===== src/rtl/gate_sensor_decoder.sv =====
// -----------------------------------------------------------------------------
// gate_sensor_decoder
//
// Front end for a single-lane parking gate. Two raw IR beams (A = street side,
// B = lot side) are synchronised, debounced and walked through a direction
// FSM. A full A -> AB -> B -> clear crossing yields one entry_pulse, and the
// mirror sequence yields one exit_pulse. Impossible beam combinations and
// beams that stay blocked too long drive the FSM into ERR. ERR raises a
// one-cycle fault and then waits for both beams to clear.
//
// Ports:
//   clk          system clock
//   rst_n        synchronous active-low reset
//   sensor_a     raw outer beam, 1 = blocked (asynchronous)
//   sensor_b     raw inner beam, 1 = blocked (asynchronous)
//   entry_pulse  one-cycle pulse per completed entry
//   exit_pulse   one-cycle pulse per completed exit
//   fault        one-cycle pulse on entering ERR
//   busy         high whenever the FSM is not IDLE
//   state_dbg    current FSM state encoding
// -----------------------------------------------------------------------------
module gate_sensor_decoder #(
    parameter int DEBOUNCE_CYCLES = 4,
    parameter int TIMEOUT_CYCLES  = 1000
) (
    input  logic       clk,
    input  logic       rst_n,
    input  logic       sensor_a,
    input  logic       sensor_b,
    output logic       entry_pulse,
    output logic       exit_pulse,
    output logic       fault,
    output logic       busy,
    output logic [2:0] state_dbg
);

    localparam int DB_W = $clog2(DEBOUNCE_CYCLES + 1);
    localparam int TO_W = $clog2(TIMEOUT_CYCLES + 1);

    localparam logic [DB_W-1:0] DB_ZERO = {DB_W{1'b0}};
    localparam logic [DB_W-1:0] DB_ONE  = DB_W'(1);
    localparam logic [DB_W-1:0] DB_LAST = DB_W'(DEBOUNCE_CYCLES - 1);
    localparam logic [TO_W-1:0] TO_ZERO = {TO_W{1'b0}};
    localparam logic [TO_W-1:0] TO_ONE  = TO_W'(1);
    localparam logic [TO_W-1:0] TO_LAST = TO_W'(TIMEOUT_CYCLES - 1);

    typedef enum logic [2:0] {
        IDLE = 3'd0,
        ENT1 = 3'd1,
        ENT2 = 3'd2,
        ENT3 = 3'd3,
        EXT1 = 3'd4,
        EXT2 = 3'd5,
        EXT3 = 3'd6,
        ERR  = 3'd7
    } state_t;

    // Channel index 1 carries beam A and index 0 carries beam B, so that a
    // two-bit vector reads as {a, b}.
    logic [1:0]           raw_s;
    logic [1:0]           sync1_r;
    logic [1:0]           sync2_r;
    logic [1:0]           db_r;
    logic [1:0][DB_W-1:0] cnt_r;

    state_t               state_r;
    state_t               trans_s;
    state_t               next_s;
    logic [TO_W-1:0]      tcnt_r;
    logic                 entry_s;
    logic                 exit_s;
    logic                 entry_r;
    logic                 exit_r;
    logic                 fault_r;
    logic                 busy_r;

    assign raw_s = {sensor_a, sensor_b};

    // Two-flop synchroniser followed by a per-channel stability counter. The
    // debounced value flips only after DEBOUNCE_CYCLES consecutive differing samples.
    always_ff @(posedge clk) begin
        if (!rst_n) begin
            sync1_r <= 2'b00;
            sync2_r <= 2'b00;
            db_r    <= 2'b00;
            cnt_r   <= {2{DB_ZERO}};
        end else begin
            sync1_r <= raw_s;
            sync2_r <= sync1_r;
            for (int ch = 0; ch < 2; ch++) begin
                if (sync2_r[ch] != db_r[ch]) begin
                    if (cnt_r[ch] == DB_LAST) begin
                        db_r[ch]  <= sync2_r[ch];
                        cnt_r[ch] <= DB_ZERO;
                    end else begin
                        cnt_r[ch] <= cnt_r[ch] + DB_ONE;
                    end
                end else begin
                    cnt_r[ch] <= DB_ZERO;
                end
            end
        end
    end

    // Legal direction-FSM moves from the debounced beam vector. Any beam
    // combination not listed for a state keeps the FSM where it is.
    always_comb begin
        trans_s = state_r;
        entry_s = 1'b0;
        exit_s  = 1'b0;
        case (state_r)
            IDLE: begin
                case (db_r)
                    2'b10:   trans_s = ENT1;
                    2'b01:   trans_s = EXT1;
                    2'b11:   trans_s = ERR;
                    default: trans_s = IDLE;
                endcase
            end
            ENT1: begin
                case (db_r)
                    2'b11:   trans_s = ENT2;
                    2'b00:   trans_s = IDLE;
                    2'b01:   trans_s = ERR;
                    default: trans_s = ENT1;
                endcase
            end
            ENT2: begin
                case (db_r)
                    2'b01:   trans_s = ENT3;
                    2'b10:   trans_s = ENT1;
                    2'b00:   trans_s = ERR;
                    default: trans_s = ENT2;
                endcase
            end
            ENT3: begin
                case (db_r)
                    2'b00: begin
                        trans_s = IDLE;
                        entry_s = 1'b1;
                    end
                    2'b11:   trans_s = ENT2;
                    2'b10:   trans_s = ERR;
                    default: trans_s = ENT3;
                endcase
            end
            EXT1: begin
                case (db_r)
                    2'b11:   trans_s = EXT2;
                    2'b00:   trans_s = IDLE;
                    2'b10:   trans_s = ERR;
                    default: trans_s = EXT1;
                endcase
            end
            EXT2: begin
                case (db_r)
                    2'b10:   trans_s = EXT3;
                    2'b01:   trans_s = EXT1;
                    2'b00:   trans_s = ERR;
                    default: trans_s = EXT2;
                endcase
            end
            EXT3: begin
                case (db_r)
                    2'b00: begin
                        trans_s = IDLE;
                        exit_s  = 1'b1;
                    end
                    2'b11:   trans_s = EXT2;
                    2'b01:   trans_s = ERR;
                    default: trans_s = EXT3;
                endcase
            end
            ERR: begin
                if (db_r == 2'b00) begin
                    trans_s = IDLE;
                end else begin
                    trans_s = ERR;
                end
            end
            default: trans_s = IDLE;
        endcase
    end

    // Stuck-beam timeout. It only fires when no legal move happens in the same
    // cycle, so a real transition always wins over the timeout.
    always_comb begin
        next_s = trans_s;
        if ((trans_s == state_r) && (state_r != IDLE) && (state_r != ERR)
            && (tcnt_r == TO_LAST)) begin
            next_s = ERR;
        end else begin
            next_s = trans_s;
        end
    end

    // State register, dwell counter and registered event outputs.
    always_ff @(posedge clk) begin
        if (!rst_n) begin
            state_r <= IDLE;
            tcnt_r  <= TO_ZERO;
            entry_r <= 1'b0;
            exit_r  <= 1'b0;
            fault_r <= 1'b0;
            busy_r  <= 1'b0;
        end else begin
            state_r <= next_s;
            if ((next_s != state_r) || (state_r == IDLE) || (state_r == ERR)) begin
                tcnt_r <= TO_ZERO;
            end else begin
                tcnt_r <= tcnt_r + TO_ONE;
            end
            // The completion pulses come from moves to IDLE, which the
            // timeout never overrides, so they cannot coincide with fault.
            entry_r <= entry_s;
            exit_r  <= exit_s;
            fault_r <= (next_s == ERR) && (state_r != ERR);
            busy_r  <= (next_s != IDLE);
        end
    end

    assign entry_pulse = entry_r;
    assign exit_pulse  = exit_r;
    assign fault       = fault_r;
    assign busy        = busy_r;
    assign state_dbg   = state_r;

endmodule

===== config.mk =====
export PLATFORM = asap7
export DESIGN_NAME = gate_sensor_decoder
export DESIGN_NICKNAME = d
export VERILOG_FILES = /design/src/rtl/gate_sensor_decoder.sv
export SDC_FILE = /design/constraint.sdc
export NUM_CORES = 1
export LEC_CHECK = 0
export BUFFER_PORTS_ARGS = -buffer_cell BUFx2_ASAP7_75t_R
export CAP_MARGIN = 20
export CORE_ASPECT_RATIO = 0.5
export CORE_MARGIN = 1
export CORE_UTILIZATION = 37
export CORNER = TC
export DETAILED_ROUTE_END_ITERATION = 16
export PLACE_DENSITY_LB_ADDON = 0.15
export SLEW_MARGIN = 30
export SYNTH_ARGS = -nofsm -noshare
export SYNTH_HDL_FRONTEND = slang
export SYNTH_SLANG_ARGS = --single-unit
export TNS_END_PERCENT = 50

===== constraint.sdc =====
# times in ps, capacitances in fF
create_clock -name clk -period 350 [get_ports clk]
set_input_delay 70 -clock clk [delete_from_list [all_inputs] [get_ports clk]]
set_output_delay 70 -clock clk [all_outputs]
set_load 10 [all_outputs]

==> flow_summary.ini, run 1 <==
[status]
outcome = finished, final reports clean

[logic_synthesis]
synth.net_count = 176
yosysWarnings = 1
seq_area_frac_synth_pct = 36.8
ys.flop_type = DFFHQNx1
ys_async_sr_fraction_pct = 0
syn_avg_cell_area_um2 = 0.134
netlist_instances = 172
synth.ff_latch_count = 29
syn_area_um2 = 23.0
ys_types = 36

[detailed_routing]
wl_um = 371
routedWlPerCell_um = 1.61
route.m3.wl_um = 184
top_layer = M5
route.detailed.drc = 0
vias = 1506
wirelength_m2_um = 159
drt_first_iter_violations = 25
ant_nets = 0
wl_m4_um = 15
vias_per_cell = 6.52
drtPass1Iterations = 3

[placement]
placed_cell_area_um2 = 24.9
pre_cts_ws_ps = 8.21
port_buffers = 10
dp_hpwl_um = 273
gp_congestion = 0.525

[critical_path]
required_ps = 391
crit_path_max_fanout = 10
path_class = reg2reg
crit_path_start_kind = flip-flop
crit_arrival_ps = 356
critPathCaptureType = flip-flop

[cts]
htree_levels = 2
clockRootBuffer = BUFx4
clk_pin_slew_ps = 20
holdBufCountCts = 0
cts_sinks = 29
cts.path.max_buffers = 2
numCtsBuffers = 5
worstSkewPairLatency_ps = 54
cts_tree = built

[power_and_ir_drop]
power_per_cell_area_nw_per_um2 = 7250
clkPwrFrac_pct = 45.7
p_leak_nw = 27.8
switching_share_pct = 19.2
power.switching_uw = 36.2
peakVddDrop_mv = 3.47
sequentialPowerShare_pct = 52.4
internal_power_uw = 153
combPwrFrac_pct = 1.9
finalPower_uw = 189

[layout]
nets = 194
final_cell_mix = DFFHQNx1, INVx1, OA21x2, NAND2x1, BUFx2
final_common_cell = DFFHQNx1
n_antenna_cell = 0
multi_input_area_um2 = 12.8
nFillCells = 300
fin_area_um2 = 26.1
seq_area_um2 = 8.47
area_growth_pct = 13.3
layout-drive-gt1-share_pct = 45.0

[global_routing]
grt_pass1_wl_um = 642
track_usage_pct = 4.95
grt_remaining_overflow = 0
grt_max_degree = 21
grt_pass1_vias = 1453

[die]
die_h_um = 7.57
coreArea_um2 = 59.8
die_area_um2 = 99.6
fp.dieW_um = 13.1
rows = 20
start_util_pct = 38.5
boundaryPins = 11

[sta]
report.final.slew_viol_count = 0
hold_viol = 0
finalCriticalPeriod_ps = 316
fin_crit_sh_pct = 90.2
setup_ws_ps = 34.4
rsz0062_at_grt = false
fmax_ghz = 3.17
max_slew.worst_pin.slew_ps = 78.3
finalSetupViolations = 0
finalSetupTns_ps = 0
finalClockSkew_ps = 3.38
relSlewSlack_pct = 75.5

[job]
maxCapViolations = 0

[hold_path]
hold_class = in2reg
==> cells by family (layout without fill, tap and decap cells) <==
| group | after synthesis | count (layout) | share of synthesized area, % |
|---|---|---|---|
| xor+xnor | 11 | 11 | 7.74 |
| fa+ha+maj | 1 | 1 | 0.571 |
| compound gates | 37 | 37 | 18.9 |
| simple gates | 67 | 67 | 28.3 |
| flops | 29 | 29 | 36.8 |
| buf+inv | 27 | 46 | 7.74 |
==> stage by stage <==
step	hold WS (ps)	util (%)	instances
floorplan	57.9	-	172
global placement	59.8	41.7	222
detailed placement	59.7	41.7	222
CTS	31.7	43.3	230
global route	31.2	43.6	231
finish	33.5	43.6	231
==> cell usage after synthesis, drive strengths merged, types with 2 or more instances <==
master | number | area (µm²)
OR4 | 4 | 0.423
INV | 16 | 0.773
OA211 | 6 | 0.700
OR3 | 8 | 0.700
NOR2 | 2 | 0.175
NAND2 | 11 | 0.962
AND5 | 8 | 0.933
AO21 | 7 | 0.612
XOR2 | 8 | 1.28
AOI211 | 2 | 0.350
AO221 | 4 | 0.583
AND2 | 9 | 0.846
OR2 | 10 | 0.904
AND4 | 6 | 0.671
DFFHQN | 29 | 8.46
BUF | 11 | 1.01
OA21 | 11 | 1.12
AND3 | 7 | 0.612
OAI21 | 3 | 0.350
XNOR2 | 3 | 0.496
==> per-layer routing <==
| metal | up-vias | global-route usage (%) |
|---|---|---|
| M1 | 644 | - |
| M2 | 820 | 10.3 |
| M3 | 33 | 10.1 |
| M4 | 9 | 1.72 |
| M5 | 0 | 2.09 |
| M6 | 0 | 0 |
| M7 | - | 0 |
==> path summary, 6_finish.rpt <==
kind | slack [ps] | end | cells after the start | startpoint
worst max-delay path | 34 | tcnt_r[3] | 7 | db_r[0]
worst min register to register | 60 | cnt_r[5] | 2 | cnt_r[5]
worst min-delay path | 34 | sync1_r[0] | 2 | sensor_b
worst max register to register | 34 | tcnt_r[3] | 7 | db_r[0]
==> layout make-up <==
type	count	share of cell area, %
clock buffer	8	3.81
sequential	29	32.5
tap	40	4.48
inverter	16	2.97
multi-input combinational	116	49.0
timing repair buffer	22	7.27
==> state kept, by name, indices dropped and copies added, names as in the netlist <==
name         count
busy             1
cnt_r            6
db_r             2
entry_pulse      1
exit_pulse       1
fault            1
state_dbg        3
sync1_r          2
sync2_r          2
tcnt_r          10
==> worst max-delay path, stage by stage, from the launching register on <==
cell and delay (ps):
DFFHQNx1 82, INVx1 47, AND3x1 38, AO221x1 26, AOI211x1 24, AOI221x1 23
BUFx6f 25, AND5x1 36
==> power by group through the flow <==
stage / combinational (mW) / sequential [mW] / clock (mW)
floorplan: 0.00301 / 0.103 / 0
global placement: 0.00359 / 0.103 / 0
detailed placement: 0.00361 / 0.103 / 0
CTS: 0.00361 / 0.0989 / 0.0883
global route: 0.00386 / 0.0988 / 0.0911
finish: 0.00360 / 0.0989 / 0.0863
==> timing repair <==
action | CTS | global route
gates resized for setup | 0 | 1
setup endpoints to repair | 0 | 10
setup buffers | 0 | 1
No activity file was read; power rests on OpenSTA's default activity.
==> inputs of run 2 (changes only) <==
==> constraint.sdc (replaced) <==
# times in ps, capacitances in fF
create_clock -name clk -period 350 [get_ports clk]
set_input_delay 35 -clock clk [delete_from_list [all_inputs] [get_ports clk]]
set_output_delay 35 -clock clk [all_outputs]
set_load 10 [all_outputs]
==> flow_summary.ini, run 2 (synthesis results as in run 1) <==
[layout]
final_cell_mix = DFFHQNx1, INVx1, BUFx2
largest-register = tcnt_r
nets = 196
final_common_cell = DFFHQNx1
n_antenna_cell = 0
area_growth_pct = 13.9
fin_area_um2 = 26.2
layout-drive-gt1-share_pct = 45.6
multi_input_area_um2 = 12.8
fin_cells = 233
seq_area_um2 = 8.47
nFillCells = 299
largest_register_ffs = 10

[global_routing]
grt_pass1_vias = 1461
grt_remaining_overflow = 0
grt_max_degree = 21
track_usage_pct = 4.98
grt_pass1_wl_um = 648

[power_and_ir_drop]
clkPwrFrac_pct = 45.6
combPwrFrac_pct = 2.1
power.switching_uw = 36.3
switching_share_pct = 19.2
sequentialPowerShare_pct = 52.3
p_leak_nw = 28.0
peakVddDrop_mv = 3.45
power_per_cell_area_nw_per_um2 = 7220
finalPower_uw = 189
internal_power_uw = 153

[sta]
finalSetupTns_ps = 0
fmax_ghz = 3.17
max_slew.worst_pin.slew_ps = 78.2
rsz0062_at_grt = false
fin_crit_sh_pct = 90.1
relSlewSlack_pct = 75.6
report.final.slew_viol_count = 0
hold_viol = 0
finalClockSkew_ps = 3.37
finalCriticalPeriod_ps = 315
finalSetupViolations = 0

[critical_path]
crit_arrival_ps = 356
crit_path_top_delay_cell = DFFHQNx1
crit_path_start_kind = flip-flop
path_class = reg2reg
slowest_delay_ps = 82
crit_chain = INVx1 > AND3x1 > AO221x1 > AOI211x1 > AOI221x1 > BUFx6f > AND5x1
critPathCaptureType = flip-flop
crit_path_max_fanout = 10
required_ps = 391

[placement]
gp_congestion = 0.525
dp_hpwl_um = 273
placed_cells = 222
placed_cell_area_um2 = 24.9
port_buffers = 10

[job]
maxCapViolations = 0

[die]
fp.dieW_um = 13.1
start_util_pct = 38.5
die_h_um = 7.57
coreArea_um2 = 59.8
boundaryPins = 11
rows = 20
die_area_um2 = 99.6

[detailed_routing]
routedWlPerCell_um = 1.60
wl_um = 372
drtPass1Iterations = 3
route.detailed.drc = 0
ant_nets = 0
drt_first_iter_violations = 29
vias = 1512
vias_per_cell = 6.49

[hold_path]
hold_class = in2reg

[cts]
worstSkewPairLatency_ps = 54
cts.path.max_buffers = 2
clockRootBuffer = BUFx4
htree_levels = 2
numCtsBuffers = 5
cts_tree = built
cts_sinks = 29
clk_pin_slew_ps = 20

[status]
outcome = finished, final reports clean
[run 2: cell count changes in the layout (fill, tap and decap cells not counted), sizes merged]
cell  delta
BUF      +2
[run 2: path summary, 6_finish.rpt]
check | startpoint | end | slack, ps | cells after the start
max | db_r[0] | tcnt_r[3] | 35 | 7
min | sensor_b | sync1_r[0] | 15 | 3
max reg2reg | db_r[0] | tcnt_r[3] | 35 | 7
min reg2reg | cnt_r[5] | cnt_r[5] | 60 | 2
[run 2: power groups by stage]
stage	logic [mW]	clock network [mW]	registers, mW
2_1_floorplan	0.00301	0	0.103
3_3_place_gp	0.00359	0	0.103
3_5_place_dp	0.00361	0	0.103
4_1_cts	0.00398	0.0883	0.0989
5_1_grt	0.00424	0.0911	0.0988
6_report	0.00396	0.0863	0.0989
[run 2: routing by layer]
metal  track usage, %  routed length, µm  vias up
M2               10.4                160      820
M5               2.09                 12        0
M3               10.2                185       35
M1                  -                  -      648
M7                  0                  0        -
M4               1.64                 14        9
M6                  0                  0        0
[run 2: what timing repair did]
action	CTS	global route
setup endpoints to repair	0	10
setup buffers	0	1
hold buffers	2	0
endpoints found under the hold margin	2	0
resized for setup	0	1
[run 2: worst max-delay path: cells and delay by family, from the launching register on]
family / cells / cell delay (ps)
and+or+nand+nor: 2 / 74
AOI/OAI and AO/OA: 3 / 73
DFF: 1 / 82
buffers and inverters: 2 / 71
[run 2: final cells by class]
type                    count  area share, %
well taps                  40           4.45
multi-input cells         116           48.7
flip-flops and latches     29           32.3
repair buffers             24           7.79
inverters                  16           2.95
clock buffers               8           3.78
[run 2: stage by stage]
| step | hold WS (ps) | worst slack (ps) | utilization, % |
|---|---|---|---|
| 2_1_floorplan | 41.0 | 16.9 | - |
| 3_3_place_gp | 57.5 | 8.14 | 41.7 |
| 3_5_place_dp | 57.7 | 8.21 | 41.7 |
| 4_1_cts | 13.5 | 6.31 | 43.6 |
| 5_1_grt | 13.5 | 21.9 | 43.8 |
| 6_report | 15.3 | 34.6 | 43.8 |
==> inputs of run 3 (changes only) <==
--- a/config.mk
+++ b/config.mk
@@ -7,6 +7,8 @@
 export LEC_CHECK = 0
 export BUFFER_PORTS_ARGS = -buffer_cell BUFx2_ASAP7_75t_R
 export CAP_MARGIN = 20
+export CELL_PAD_IN_SITES_DETAIL_PLACEMENT = 1
+export CELL_PAD_IN_SITES_GLOBAL_PLACEMENT = 1
 export CORE_ASPECT_RATIO = 0.5
 export CORE_MARGIN = 1
 export CORE_UTILIZATION = 37
==> flow_summary.ini, run 3 (synthesis results as in run 1) <==
[layout]
n_antenna_cell = 0
multi_input_area_um2 = 12.8
area_growth_pct = 11.3
final_common_cell = DFFHQNx1
final_cell_mix = DFFHQNx1, INVx1, BUFx2
fin_cells = 230
fin_area_um2 = 25.6
seq_area_um2 = 8.46
post-route-util_pct = 42.8
nets = 194
layout-drive-gt1-share_pct = 44.2
largest_register_ffs = 10
nFillCells = 373
largest-register = tcnt_r

[power_and_ir_drop]
switching_share_pct = 20.4
power.switching_uw = 34.5
finalPower_uw = 169
peakVddDrop_mv = 2.90
sequentialPowerShare_pct = 58.6
power_per_cell_area_nw_per_um2 = 6600
p_leak_nw = 26.6
internal_power_uw = 134
clkPwrFrac_pct = 39.0
combPwrFrac_pct = 2.3

[sta]
fmax_ghz = 2.99
setup_ws_ps = 15.0
finalSetupTns_ps = 0
max_slew.worst_pin.slew_ps = 99.7
relSlewSlack_pct = 68.8
finalCriticalPeriod_ps = 335
rsz0062_at_grt = false
report.final.slew_viol_count = 0
hold_viol = 0
finalSetupViolations = 0
worst_hold_slack_ps = 15.7
fin_crit_sh_pct = 95.7
finalClockSkew_ps = 2.37

[die]
fp.dieW_um = 13.1
die_area_um2 = 99.6
boundaryPins = 11
rows = 20
coreArea_um2 = 59.8
start_util_pct = 38.5
die_h_um = 7.57

[hold_path]
min-delay-start = sensor_a
whs_path_depth = 3
hold_class = in2reg
min_to = sync1_r[1]

[critical_path]
ff2ff_path_depth = 6
slowest_delay_ps = 81
crit_arrival_ps = 376
crit_path_start_kind = flip-flop
critPathCaptureType = flip-flop
path_class = reg2reg
required_ps = 391
rrSetupSlack_ps = 15
cp_num_buf_inv = 1
crit_chain = INVx1 > AO221x1 > OA211x2 > XNOR2x2 > AOI221x1 > AND5x1
crit_path_max_fanout = 10
r2r-end = tcnt_r[2]
crit_path_top_delay_cell = DFFHQNx1
reg2reg_from = db_r[1]
worstSetupStartpoint = db_r[1]
cp_top_family = compound AO/OA/AOI/OAI gates

[cts]
holdBufCountCts = 2
cts.path.max_buffers = 2
htree_levels = 2
cts_tree = built
clk_pin_slew_ps = 19
worstSkewPairLatency_ps = 53
clockRootBuffer = BUFx4
cts-resized-gates = 0
cts_sinks = 29
numCtsBuffers = 5
postCtsSetupBuffers = 0

[placement]
gp_congestion = 0.534
port_buffers = 10
placed_cell_area_um2 = 24.8
dp_hpwl_um = 299
placed_cells = 221
pre_cts_ws_ps = 14.4

[global_routing]
grt_remaining_overflow = 0
grt_max_degree = 21
track_usage_pct = 5.47
grt_pass1_wl_um = 693
grt_pass1_vias = 1560

[detailed_routing]
route.detailed.drc = 0
ant_nets = 0
wirelength_m2_um = 176
drtPass1Iterations = 4
route.m3.wl_um = 200
wl_um = 410
vias_per_cell = 6.90
wl_m4_um = 22
drt_first_iter_violations = 20
vias = 1587
routedWlPerCell_um = 1.78

[job]
maxCapViolations = 0

[status]
outcome = finished, final reports clean
-- run 3: cell count changes in the layout (fill, tap and decap cells not counted), sizes merged --
cell  change
BUF       -3
-- run 3: cell type report --
cell class / instances / area share (%)
Clock buffer: 7 / 2.73
Inverter: 16 / 3.02
Multi-Input combinational cell: 116 / 49.8
Sequential cell: 29 / 33.0
Tap cell: 40 / 4.56
Timing Repair Buffer: 22 / 6.83
-- run 3: power groups by stage --
| stage | Clock, mW | Sequential (mW) | Combinational [mW] |
|---|---|---|---|
| after global placement | 0 | 0.103 | 0.00356 |
| after CTS | 0.0677 | 0.0991 | 0.00403 |
| after detailed placement | 0 | 0.103 | 0.00365 |
| final | 0.0660 | 0.0991 | 0.00395 |
| after global routing | 0.0707 | 0.0990 | 0.00423 |
| after floorplan | 0 | 0.103 | 0.00301 |
-- run 3: routing by layer --
metal	share of wire, %	global-route usage (%)	vias up
M1	-	-	643
M2	43	11.4	877
M3	49	10.8	51
M4	5.4	2.69	16
M5	2.7	1.88	0
M6	0	0	0
M7	0	0	-
-- run 3: worst max-delay path by stage --
stage | to | slack [ps] | cells past startpoint
after floorplan | tcnt_r[2] | 17 | 6
after global placement | tcnt_r[2] | 18 | 6
after detailed placement | tcnt_r[2] | 14 | 6
after CTS | tcnt_r[2] | 16 | 6
after global routing | tcnt_r[7] | 4 | 6
final | tcnt_r[2] | 15 | 6
-- run 3: tightest hold or removal path, cell delays in order --
cell    delay [ps]
BUFx2           15
BUFx2           17
AND2x2          17
